$ cat src/rtl/spi_fifo_pkg.sv
// spi_fifo_pkg: shared status type and pointer compare for the SPI FIFO channels.
package spi_fifo_pkg;
    localparam int MAXPW = 16;

    typedef struct packed {
        logic [MAXPW-1:0] count;
        logic             full;
        logic             empty;
        logic             overflow;
        logic             underflow;
    } fifoStatus_t;

    // x is wrPtr ^ rdPtr; returns {full, empty}
    function automatic logic [1:0] ptrCompare(input logic [MAXPW-1:0] x, input int aw);
        return {x == (MAXPW'(1) << aw), x == '0};
    endfunction
endpackage

$ cat src/rtl/spi_fifo_channel.sv
// spi_fifo_channel: one FIFO channel with registered read, flush and sticky error flags.
module spi_fifo_channel
    import spi_fifo_pkg::*;
#(
    parameter int DATAWIDTH = 8,
    parameter int DEPTH     = 16,
    localparam int AW       = $clog2(DEPTH)
) (
    input  logic                 clk,
    input  logic                 reset,
    input  logic                 wrEn,
    input  logic [DATAWIDTH-1:0] wrData,
    input  logic                 rdEn,
    output logic [DATAWIDTH-1:0] rdData,
    output logic                 rdValid,
    input  logic                 flush,
    input  logic                 errClear,
    output fifoStatus_t          status
);
    logic [DATAWIDTH-1:0] mem [DEPTH];
    logic [AW:0] wrPtr, rdPtr, count;
    logic full, empty, overflow, underflow, pushOk, popOk;

    assign {full, empty} = ptrCompare(MAXPW'(wrPtr ^ rdPtr), AW);
    assign count  = wrPtr - rdPtr;
    assign pushOk = wrEn & ~full & ~flush;
    assign popOk  = rdEn & ~empty & ~flush;
    assign status = '{count: MAXPW'(count), full: full, empty: empty,
                      overflow: overflow, underflow: underflow};

    always_ff @(posedge clk)
        if (pushOk) mem[wrPtr[AW-1:0]] <= wrData;

    always_ff @(posedge clk or posedge reset) begin
        if (reset) begin
            wrPtr     <= '0;
            rdPtr     <= '0;
            rdData    <= '0;
            rdValid   <= 1'b0;
            overflow  <= 1'b0;
            underflow <= 1'b0;
        end else begin
            rdValid   <= popOk;
            if (popOk) rdData <= mem[rdPtr[AW-1:0]];
            // an error event in the same cycle as errClear keeps the flag set
            overflow  <= (overflow & ~errClear) | (wrEn & full & ~flush);
            underflow <= (underflow & ~errClear) | (rdEn & empty & ~flush);
            wrPtr     <= flush ? '0 : wrPtr + (AW+1)'(pushOk);
            rdPtr     <= flush ? '0 : rdPtr + (AW+1)'(popOk);
        end
    end
endmodule

$ cat src/rtl/spi_duplex_fifo.sv
// spi_duplex_fifo: TX/RX buffering between host registers and the SPI core.
// Optional watermark flags enabled by defining SPI_FIFO_WATERMARK_EN.
module spi_duplex_fifo
    import spi_fifo_pkg::*;
#(
    parameter int DATAWIDTH = 8,
    parameter int TXDEPTH   = 16,
    parameter int RXDEPTH   = 16,
    localparam int TXAW     = $clog2(TXDEPTH),
    localparam int RXAW     = $clog2(RXDEPTH)
) (
    input  logic                 clk,
    input  logic                 reset,
    input  logic [DATAWIDTH-1:0] hostTxData,
    input  logic                 hostTxWrite,
    input  logic                 hostRxRead,
    output logic [DATAWIDTH-1:0] hostRxData,
    output logic                 hostRxValid,
    input  logic                 coreTxRead,
    output logic [DATAWIDTH-1:0] coreTxData,
    output logic                 coreTxValid,
    input  logic                 coreRxWrite,
    input  logic [DATAWIDTH-1:0] coreRxData,
    input  logic                 txFlush,
    input  logic                 rxFlush,
    input  logic                 errClear,
    output logic [TXAW:0]        txCount,
    output logic [RXAW:0]        rxCount,
    output logic                 txFull,
    output logic                 txEmpty,
    output logic                 rxFull,
    output logic                 rxEmpty,
    output logic                 txOverflow,
    output logic                 txUnderflow,
    output logic                 rxOverflow,
    output logic                 rxUnderflow,
    input  logic [TXAW:0]        txLevel,
    input  logic [RXAW:0]        rxLevel,
    output logic                 txLow,
    output logic                 rxHigh
);
    fifoStatus_t txStat, rxStat;
    logic unusedCountBits;

    spi_fifo_channel #(.DATAWIDTH(DATAWIDTH), .DEPTH(TXDEPTH)) txFifo (
        .clk(clk), .reset(reset), .wrEn(hostTxWrite), .wrData(hostTxData),
        .rdEn(coreTxRead), .rdData(coreTxData), .rdValid(coreTxValid),
        .flush(txFlush), .errClear(errClear), .status(txStat)
    );

    spi_fifo_channel #(.DATAWIDTH(DATAWIDTH), .DEPTH(RXDEPTH)) rxFifo (
        .clk(clk), .reset(reset), .wrEn(coreRxWrite), .wrData(coreRxData),
        .rdEn(hostRxRead), .rdData(hostRxData), .rdValid(hostRxValid),
        .flush(rxFlush), .errClear(errClear), .status(rxStat)
    );

    assign txCount     = txStat.count[TXAW:0];
    assign rxCount     = rxStat.count[RXAW:0];
    assign txFull      = txStat.full;
    assign txEmpty     = txStat.empty;
    assign rxFull      = rxStat.full;
    assign rxEmpty     = rxStat.empty;
    assign txOverflow  = txStat.overflow;
    assign txUnderflow = txStat.underflow;
    assign rxOverflow  = rxStat.overflow;
    assign rxUnderflow = rxStat.underflow;
    assign unusedCountBits = ^{txStat.count[MAXPW-1:TXAW+1], rxStat.count[MAXPW-1:RXAW+1]};

`ifdef SPI_FIFO_WATERMARK_EN
    always_ff @(posedge clk or posedge reset) begin
        if (reset) begin
            txLow  <= 1'b0;
            rxHigh <= 1'b0;
        end else begin
            txLow  <= txCount <= txLevel;
            rxHigh <= rxCount >= rxLevel;
        end
    end
`else
    logic unusedLevels;
    assign unusedLevels = ^{txLevel, rxLevel};
    assign txLow  = 1'b0;
    assign rxHigh = 1'b0;
`endif
endmodule

$ cat config.mk
export PLATFORM = ihp-sg13g2
export DESIGN_NAME = spi_duplex_fifo
export DESIGN_NICKNAME = d
export VERILOG_FILES = /design/src/rtl/spi_fifo_pkg.sv /design/src/rtl/spi_fifo_channel.sv /design/src/rtl/spi_duplex_fifo.sv
export SDC_FILE = /design/constraint.sdc
export NUM_CORES = 1
export LEC_CHECK = 0
export BUFFER_PORTS_ARGS = -buffer_cell sg13g2_buf_2
export CORE_MARGIN = 25
export CORE_UTILIZATION = 39
export CTS_CLUSTER_DIAMETER = 40
export DETAILED_ROUTE_END_ITERATION = 12
export GPL_ROUTABILITY_DRIVEN = 1
export PLACE_DENSITY_LB_ADDON = 0.25
export SYNTH_ARGS = -nofsm -noshare
export SYNTH_HDL_FRONTEND = slang
export SYNTH_SLANG_ARGS = --single-unit
$ cat constraint.sdc
create_clock -name clk -period 3.63 [get_ports clk]
set_clock_uncertainty 0.05 [all_clocks]
set_input_delay 0.363 -clock clk [delete_from_list [all_inputs] [get_ports clk]]
set_output_delay 0.363 -clock clk [all_outputs]
set_load 0.03 [all_outputs]
==> impl_metrics.yaml, run 1 <==
worst_setup_path:
  crit_fanout: 8
  crit_arrival_ns: 2.37
  critical-path-slowest-cell: "nor2_1"
  startpoint_type: "flip-flop"
  critical-path-max-stage-delay_ns: 0.63
  crit_chain: "xor2_1, nor4_2, nand2b_2, nand4_1, nor2_1, mux2_1"
  worstSetupEndpointType: "flip-flop"
  cp.required_ns: 3.86
  path_class: "flip-flop to flip-flop"
drt:
  ant_nets: 0
  drc_errors: 0
  drt-total-wl_um: 45400
  drt_first_pass_iters: 4
  vias: 8332
  routedWlPerCell_um: 31.9
  vias_per_cell: 5.85
  drt_iter0_markers: 303
pwr:
  sw_frac_of_total_pct: 17.3
  p_int_mw: 8.66
  vdd_ir_drop_max_mv: 2.92
  comb_power_share_pct: 6.9
  cellPowerDensity_mw_per_mm2: 330
  clkPwrFrac_pct: 45.6
  switching_power_mw: 1.81
  p_leak_nw: 2300
  pwr-share-seq_pct: 47.4
placed_design:
  dpl.cell_count: 1304
  gp_congestion: 0.487
  preCtsSetupSlack_ns: 1.45
  dpl.hpwl_um: 32400
  numPortBuffers: 60
final_layout:
  drive_above_1_share_pct: 12.5
  diodes: 0
  fin_cells: 1425
  areaGrowthSynthToFinish_pct: 23.3
  nets: 1421
synthesis:
  synth_area_per_cell_sq_um: 25.3
  synth_area_leaders: "dfrbpq_1 (57%), mux2_1 (20%), mux4_1 (8.9%), buf_1 (1.6%), nor2_1 (1.3%)"
  synthCells: 1014
  synth_seq_cells: 298
  ys_seq_area_share_pct: 56.8
  synth.top_cell.area_share_pct: 56.8
  synth_top_cell_by_area: "dfrbpq_1"
  ys.warnings.count: 1
  ys_types: 35
  synth_area_sq_mm: 0.0257
floorplanning:
  dieHeight_um: 307
  num_io_pins: 73
  taps: 0
  start_util_pct: 39.7
  rows: 67
  die_area_sq_mm: 0.0941
  core_sq_mm: 0.0648
  die-width_um: 307
sta:
  relSlewSlack_pct: 68.0
  fin_crit_sh_pct: 59.0
  max_freq_ghz: 0.467
  rsz0062_at_grt: "no"
  drv_slew: 0
  worst_pin_slew_ns: 0.802
  tns_ns: 0
  setup_viol: 0
  drv_fanout: 1
  layout_setup_ws_ns: 1.49
  hold_viol_final: 0
  min_period_ns: 2.14
grt:
  grt_pass1_wl_um: 69200
  grt_pass1_vias: 9177
  overflow: 0
  grt_max_degree: 17
  grt_use_total_pct: 6.42
  antenna_found_initial: 0
cts:
  cts-root-buf: "buf_8"
  cts.clk_slew.worst_paths_ns: 0.02
  cts_buffers: 80
  holdBufCountCts: 0
  cts_tree: "done"
  cts-resized-gates: 0
  clk_latency_ns: 0.40
  postCtsSetupBuffers: 0
  clock_path_buffers: 3
  cts_sinks: 298
  cts_max_level: 4
status:
  violations: "fanout limit"
  status: "finished, violations left"
flow_run:
  maxCapViolCount: 0
min_path:
  hold_path.class: "primary input to flip-flop"
per-stage QoR:
step	hold WS [ns]	area [sq um]	util, %	power [mW]
after floorplan	0.249	27600	-	5.51
after global placement	0.230	27600	42.6	5.72
after detailed placement	0.238	27600	42.6	5.74
after CTS	0.0669	31700	48.9	10.5
after global routing	0.0238	31700	48.9	10.8
final	0.105	31700	48.9	10.5
path summary, 6_finish.rpt:
kind                                   from                to  slack [ns]  cells past startpoint
setup / recovery            rxFifo.rdPtr[2]  rxFifo.mem[9][2]        1.49                      6
max in group asynchronous             reset  txFifo.rdData[0]        2.58                      4
hold reg to reg            txFifo.underflow  txFifo.underflow        0.24                      2
min in group asynchronous             reset   rxFifo.rdPtr[2]        0.30                      2
hold / removal                coreRxData[6]  rxFifo.mem[2][6]        0.10                      2
setup reg to reg            rxFifo.rdPtr[2]  rxFifo.mem[9][2]        1.49                      6
registers in the layout (all words and copies together), names as in the netlist, 5 cells and up:
signal,flops
rxFifo.rdPtr,5
rxFifo.rdData,8
txFifo.mem,128
txFifo.wrPtr,5
txFifo.rdPtr,5
rxFifo.mem,128
txFifo.rdData,8
rxFifo.wrPtr,5
layout make-up:
type | count | area (sq um)
repair buffers | 144 | 1150
inverters | 15 | 83.5
clock buffers | 88 | 3840
fillers | 3494 | 33100
clock inverters | 33 | 258
flip-flops and latches | 298 | 14600
tie cells | 258 | 1870
multi-input cells | 589 | 9880
per-layer routing:
layer   vias up  global-route usage (%)  wire (um)
Metal1     4460                       -          -
Metal5        -                       0          0
Metal2     3825                    15.0      23600
Metal3       47                    11.0      21600
Metal4        0                       0        283
worst max-delay path, delay by kind of cell (launching register included):
kind	cells	cell delay (ns)
AND/OR/NAND/NOR	4	1.04
flip-flops	1	0.37
multiplexers	1	0.28
XOR/XNOR	1	0.27
cells by family after synthesis:
logic type / Yosys count / share of synthesized area [%]
multiplexers: 342 / 28.8
XOR/XNOR: 38 / 2.15
other: 2 / 0.0565
flip-flops: 298 / 56.8
AO/OA/AOI/OAI: 47 / 1.83
AND/OR/NAND/NOR: 162 / 5.68
buffers and inverters: 125 / 4.68
cell usage after synthesis (all sizes together):
cell type / count
dfrbpq: 298
mux2: 282
buf: 110
mux4: 60
nor2: 45
nand2: 27
nor2b: 20
xnor2: 20
a22oi: 19
xor2: 18
o21ai: 17
inv: 15
nand3: 13
nand2b: 12
nor3: 12
a21oi: 9
nand4: 9
or3: 9
and3: 6
and2: 3
nor4: 3
a21o: 1
a221oi: 1
and4: 1
nand3b: 1
or4: 1
tiehi: 1
tielo: 1
cells in the final DEF (no fill, tap or decap), types with 10 or more instances in the layout:
master	n
buf_16	81
inv_2	17
nand3_1	13
nor2_1	45
inv_1	22
mux4_1	60
a22oi_1	19
buf_2	60
tiehi	256
nor3_1	11
dfrbpq_1	298
xnor2_1	20
nand2b_1	10
mux2_1	282
nor2b_1	20
nand2_1	27
o21ai_1	17
buf_1	84
xor2_1	18
power groups by stage:
stage | sequential [mW] | clock (mW) | combinational (mW)
final | 4.97 | 4.78 | 0.726
after global routing | 4.99 | 4.96 | 0.800
after CTS | 4.97 | 4.81 | 0.740
after detailed placement | 5.00 | 0 | 0.736
after global placement | 4.99 | 0 | 0.730
after floorplan | 5.05 | 0 | 0.463
Note: power is estimated with default switching activity, not from simulation.
==> run 2: changes to the inputs <==
==> constraint.sdc (replaced) <==
create_clock -name clk -period 1.9 [get_ports clk]
set_clock_uncertainty 0.05 [all_clocks]
set_input_delay 0.19 -clock clk [delete_from_list [all_inputs] [get_ports clk]]
set_output_delay 0.19 -clock clk [all_outputs]
set_load 0.03 [all_outputs]
==> run 2 against run 1 <==
Net effect:
- the flow still finishes with violations (fanout limit)
- non-clock buffer count grew 53
- sequential share of layout area shrank 1.1 points
- global-route usage shrank 0.18 points
- cell area is 2.5% higher
- routed wire length shrank 2.3%
- register-to-register slack lost 1.3 ns
- via count grew 1.1%
- fmax grew 23%
- first-iteration DRC count shrank 3.6%
- core utilization increased by 1.2 points
==> impl_metrics.yaml, run 2 (synthesized netlist as in run 1, its figures left out) <==
worst_setup_path:
  crit_buf_inv: 0
  cp.required_ns: 2.12
  path_class: "flip-flop to flip-flop"
  r2r_slack_ns: 0.17
  startpoint_type: "flip-flop"
  timing.rr.end: "txFifo.mem[3][7]"
  crit_chain: "xnor2_1, and4_1, nand2b_2, nand4_1, nand2b_1, mux2_1"
  worstSetupEndpointType: "flip-flop"
  r2r_start: "txFifo.wrPtr[3]"
  path_depth: 6
  cp_top_family: "simple AND/OR/NAND/NOR gates"
  reg2reg_depth: 6
  crit_fanout: 8
  critical-path-max-stage-delay_ns: 0.45
  crit_arrival_ns: 1.95
  critical-path-slowest-cell: "nand2b_1"
placed_design:
  dpl.hpwl_um: 32700
  numPortBuffers: 60
  gp_congestion: 0.485
  post_dp_cell_area_sq_mm: 0.0279
final_layout:
  final_common_cell: "dfrbpq_1"
  finalInstanceArea_sq_mm: 0.0325
  nets: 1473
  nFillCells: 3387
  diodes: 0
  areaGrowthSynthToFinish_pct: 26.4
  final_cell_mix: "dfrbpq_1 (295), mux2_1 (282), tiehi (256)"
  drive_above_1_share_pct: 13.6
cts:
  cts.clk_slew.worst_paths_ns: 0.02
  cts_sinks: 298
  cts_buffers: 79
  clock_path_buffers: 3
  cts-root-buf: "buf_8"
  cts_max_level: 4
  cts_tree: "done"
  clk_latency_ns: 0.39
drt:
  drt_first_pass_iters: 4
  drt_iter0_markers: 292
  ant_nets: 0
  vias_per_cell: 5.69
  vias: 8425
  dr_wl_metal4_um: 376
  drc_errors: 0
  metal2_length_um: 23000
  drt-total-wl_um: 44400
  wl_metal3_um: 21000
  routedWlPerCell_um: 30.0
grt:
  grt_pass1_wl_um: 68100
  grt_pass1_vias: 9485
  antenna_found_initial: 0
  overflow: 0
  grt_max_degree: 17
  grt_use_total_pct: 6.24
sta:
  hold_viol_final: 0
  max_freq_ghz: 0.577
  fin_crit_sh_pct: 91.3
  setup_viol: 0
  min_period_ns: 1.73
  tns_ns: 0
  rsz0062_at_grt: "yes"
  worst_pin_slew_ns: 0.454
  drv_fanout: 1
  relSlewSlack_pct: 81.9
  drv_slew: 0
min_path:
  worstHoldEndpoint: "txFifo.wrPtr[1]"
  hold_path.class: "primary input to flip-flop"
  hp-start: "hostTxWrite"
  hold_path_depth: 4
floorplanning:
  rows: 67
  die-width_um: 307
  core_sq_mm: 0.0648
  dieHeight_um: 307
  num_io_pins: 73
  die_area_sq_mm: 0.0941
  taps: 0
  start_util_pct: 39.7
flow_run:
  maxCapViolCount: 0
pwr:
  vdd_ir_drop_max_mv: 16.3
  cellPowerDensity_mw_per_mm2: 625
  p_leak_nw: 2280
status:
  status: "finished, violations left"
  violations: "fanout limit"
==> run 2: cell count changes in the layout (fill, tap and decap cells not counted), sizes merged <==
cell,delta
dlygate4sd3,+19
inv,-1
buf,+38
==> run 2: through the flow <==
stage	std cells	utilization [%]	power [mW]	hold WS, ns	worst slack, ns
global placement	1337	43.1	11.0	0.229	0.217
floorplan	1270	-	10.5	0.249	0.345
global route	1481	50.1	20.8	0.0289	0.00294
CTS	1479	50.1	20.4	0.0133	0.0173
detailed placement	1337	43.1	11.0	0.233	0.195
finish	1481	50.1	20.3	0.0574	0.166
==> run 2: worst max-delay path by stage <==
stage | start | to | slack [ns]
2_1_floorplan | rxFifo.rdPtr[0] | rxFifo.mem[7][1] | 0.34
3_3_place_gp | txFifo.wrPtr[3] | txFifo.mem[3][4] | 0.22
3_5_place_dp | txFifo.wrPtr[3] | txFifo.mem[3][6] | 0.19
4_1_cts | txFifo.rdPtr[0] | txCount[4] | 0.02
5_1_grt | txFifo.rdPtr[0] | txCount[4] | 0.003
6_report | txFifo.wrPtr[3] | txFifo.mem[3][7] | 0.17
==> run 2: report_power, final <==
group / switching, mW / internal, mW
registers: 0.191 / 9.29
clock network: 2.55 / 6.82
logic: 0.695 / 0.735
==> run 2: worst register-to-register path: cells and delay by family, from the launching register on <==
family / cells / stage delay, ns
mux: 1 / 0.23
flops: 1 / 0.28
simple gates: 4 / 0.90
xor+xnor: 1 / 0.15
==> run 2: per-layer routing <==
| metal | part of all wire (%) | vias up | track usage, % |
|---|---|---|---|
| Metal5 | 0 | - | 0 |
| Metal4 | 0.85 | 0 | 0.00455 |
| Metal3 | 47 | 44 | 10.9 |
| Metal2 | 52 | 3827 | 14.4 |
| Metal1 | - | 4554 | - |
==> run 2: final cells by class <==
| type | instances | area (sq um) | share of cell area, % |
|---|---|---|---|
| Timing Repair Buffer | 197 | 1790 | 5.51 |
| Inverter | 15 | 85.3 | 0.263 |
| Tie cell | 258 | 1870 | 5.77 |
| Clock buffer | 92 | 4020 | 12.4 |
| Multi-Input combinational cell | 589 | 9890 | 30.5 |
| Sequential cell | 298 | 14600 | 45.0 |
| Clock inverter | 32 | 212 | 0.654 |
==> run 2: repair_timing <==
item,CTS,global route
setup endpoints to repair,2,3
resized for setup,0,7
setup buffers,0,2
hold buffers,19,0
pin swaps,1,2
hold endpoints to repair,40,0
==> run 3: changes to the inputs <==
--- a/config.mk
+++ b/config.mk
@@ -11,7 +11,6 @@
 export CTS_CLUSTER_DIAMETER = 40
 export DETAILED_ROUTE_END_ITERATION = 12
 export GPL_ROUTABILITY_DRIVEN = 1
-export PLACE_DENSITY_LB_ADDON = 0.25
 export SYNTH_ARGS = -nofsm -noshare
 export SYNTH_HDL_FRONTEND = slang
 export SYNTH_SLANG_ARGS = --single-unit
==> constraint.sdc (replaced) <==
create_clock -name clk -period 1.8 [get_ports clk]
set_clock_uncertainty 0.05 [all_clocks]
set_input_delay 0.18 -clock clk [delete_from_list [all_inputs] [get_ports clk]]
set_output_delay 0.18 -clock clk [all_outputs]
set_load 0.03 [all_outputs]
==> run 3 against run 2 <==
Net effect:
- the flow now finishes without violations
- non-clock buffer count is 22 higher
- sequential power grew 5%
- final cell count grew 0.47%
- combinational power up 6%
==> impl_metrics.yaml, run 3 (synthesized netlist as in run 1, its figures left out) <==
status:
  status: "finished, final reports clean"
grt:
  overflow: 0
  grt_pass1_vias: 9405
  grt_use_total_pct: 6.35
  grt_pass1_wl_um: 69000
  antenna_found_initial: 0
  grt_max_degree: 9
pwr:
  cellPowerDensity_mw_per_mm2: 615
  vdd_ir_drop_max_mv: 10.6
  total_power_mw: 19.6
  p_leak_nw: 2290
drt:
  metal2_length_um: 23600
  dr_wl_metal4_um: 213
  drt-total-wl_um: 45300
  routed.top_layer: "Metal4"
  wl_metal3_um: 21500
  ant_nets: 0
  vias_per_cell: 5.75
  drt_first_pass_iters: 4
  drt_iter0_markers: 332
  routedWlPerCell_um: 30.4
  drc_errors: 0
  vias: 8560
placed_design:
  gp_congestion: 0.491
  post_dp_cell_area_sq_mm: 0.0280
  numPortBuffers: 60
  preCtsSetupSlack_ns: 0.116
  dpl.hpwl_um: 32700
cts:
  cts_sinks: 298
  cts_tree: "done"
  cts-root-buf: "buf_8"
  cts_max_level: 3
  clock_path_buffers: 3
  clk_latency_ns: 0.34
  cts.clk_slew.worst_paths_ns: 0.03
  cts_buffers: 65
worst_setup_path:
  startpoint_type: "primary input"
  worstSetupEndpointType: "flip-flop"
  r2r_start: "rxFifo.wrPtr[3]"
  crit_fanout: 8
  crit_arrival_ns: 1.86
  reg2reg_depth: 7
  cp.required_ns: 1.97
  path_class: "primary input to flip-flop"
  r2r_slack_ns: 0.19
  timing.rr.end: "rxFifo.mem[8][3]"
final_layout:
  areaGrowthSynthToFinish_pct: 23.8
  nFillCells: 3504
  final_common_cell: "dfrbpq_1"
  final_cell_mix: "dfrbpq_1 (292), mux2_1 (282), tiehi (256)"
  diodes: 0
  drive_above_1_share_pct: 14.3
  finalInstanceArea_sq_mm: 0.0318
  nets: 1481
sta:
  min_period_ns: 1.69
  setup_viol: 0
  relSlewSlack_pct: 80.5
  drv_slew: 0
  layout_setup_ws_ns: 0.111
  hold_viol_final: 0
  worst_pin_slew_ns: 0.489
  fin_crit_sh_pct: 93.8
  rsz0062_at_grt: "yes"
  drv_fanout: 0
  max_freq_ghz: 0.592
floorplanning:
  die-width_um: 307
  rows: 67
  dieHeight_um: 307
  num_io_pins: 73
  core_sq_mm: 0.0648
  start_util_pct: 39.7
  die_area_sq_mm: 0.0941
  taps: 0
min_path:
  hp-start: "hostTxData[7]"
  hold_path_depth: 2
  worstHoldEndpoint: "txFifo.mem[8][7]"
  hold_path.class: "primary input to flip-flop"
flow_run:
  maxCapViolCount: 0
## run 3: changes by cell type in the layout (fill, tap and decap cells not counted), moves of 4 or more
cell / change
buf_2: +8
inv_4: +4
buf_16: -26
inv_1: -11
buf_8: +12
inv_2: +6
buf_1: +11
## run 3: final cells by class
| class | count | area [sq um] | area share, % |
|---|---|---|---|
| repair buffers | 219 | 1990 | 6.24 |
| multi-input cells | 589 | 9900 | 31.1 |
| inverters | 15 | 85.3 | 0.268 |
| tie cells | 258 | 1870 | 5.89 |
| flip-flops and latches | 298 | 14600 | 45.9 |
| clock buffers | 78 | 3120 | 9.82 |
| clock inverters | 31 | 240 | 0.753 |
## run 3: critical path, stage by stage
cell and delay (ns):
dlygate4sd3_1 0.36, buf_2 0.11, nor2b_1 0.18, buf_1 0.19, and3_1 0.19, nand2_1 0.42, mux2_1 0.23
## run 3: where the power goes
group	switching [mW]	internal (mW)
Sequential	0.212	9.80
Clock	2.44	5.59
Combinational	0.738	0.784
Total	3.39	16.2
## run 3: worst max-delay path by stage
stage,start,to,cells after the start,slack [ns]
floorplan,rxFifo.rdPtr[0],rxFifo.mem[7][1],10,0.24
global placement,txFifo.rdPtr[3],txFifo.mem[9][5],8,0.16
detailed placement,txFifo.rdPtr[3],txFifo.mem[7][5],6,0.12
CTS,txFifo.rdPtr[1],txCount[4],8,0.01
global route,txFifo.wrPtr[0],txCount[4],7,-0.03
finish,txFlush,txFifo.mem[13][1],7,0.11
## run 3: timing repair
item                                    CTS  global route
endpoints found under the hold margin    35             1
pin swaps                                 3             7
gates resized for setup                   1            15
endpoints found under the setup margin    1            16
hold buffers                             19             1
setup buffers                             2             4
## run 3: stage by stage
step                      hold slack (ns)  std cells  util (%)  TNS (ns)
after detailed placement            0.233       1353      43.3         0
after global placement              0.232       1353      43.3         0
after global routing              0.00732       1488      49.1   -0.0309
after CTS                         0.00163       1483      48.9         0
final                              0.0362       1488      49.1         0
after floorplan                     0.247       1270         -         0
## run 3: routing by layer
layer	GRT usage (%)	vias to the layer above
Metal5	0	-
Metal4	0.0136	0
Metal1	-	4574
Metal3	10.9	44
Metal2	14.9	3942
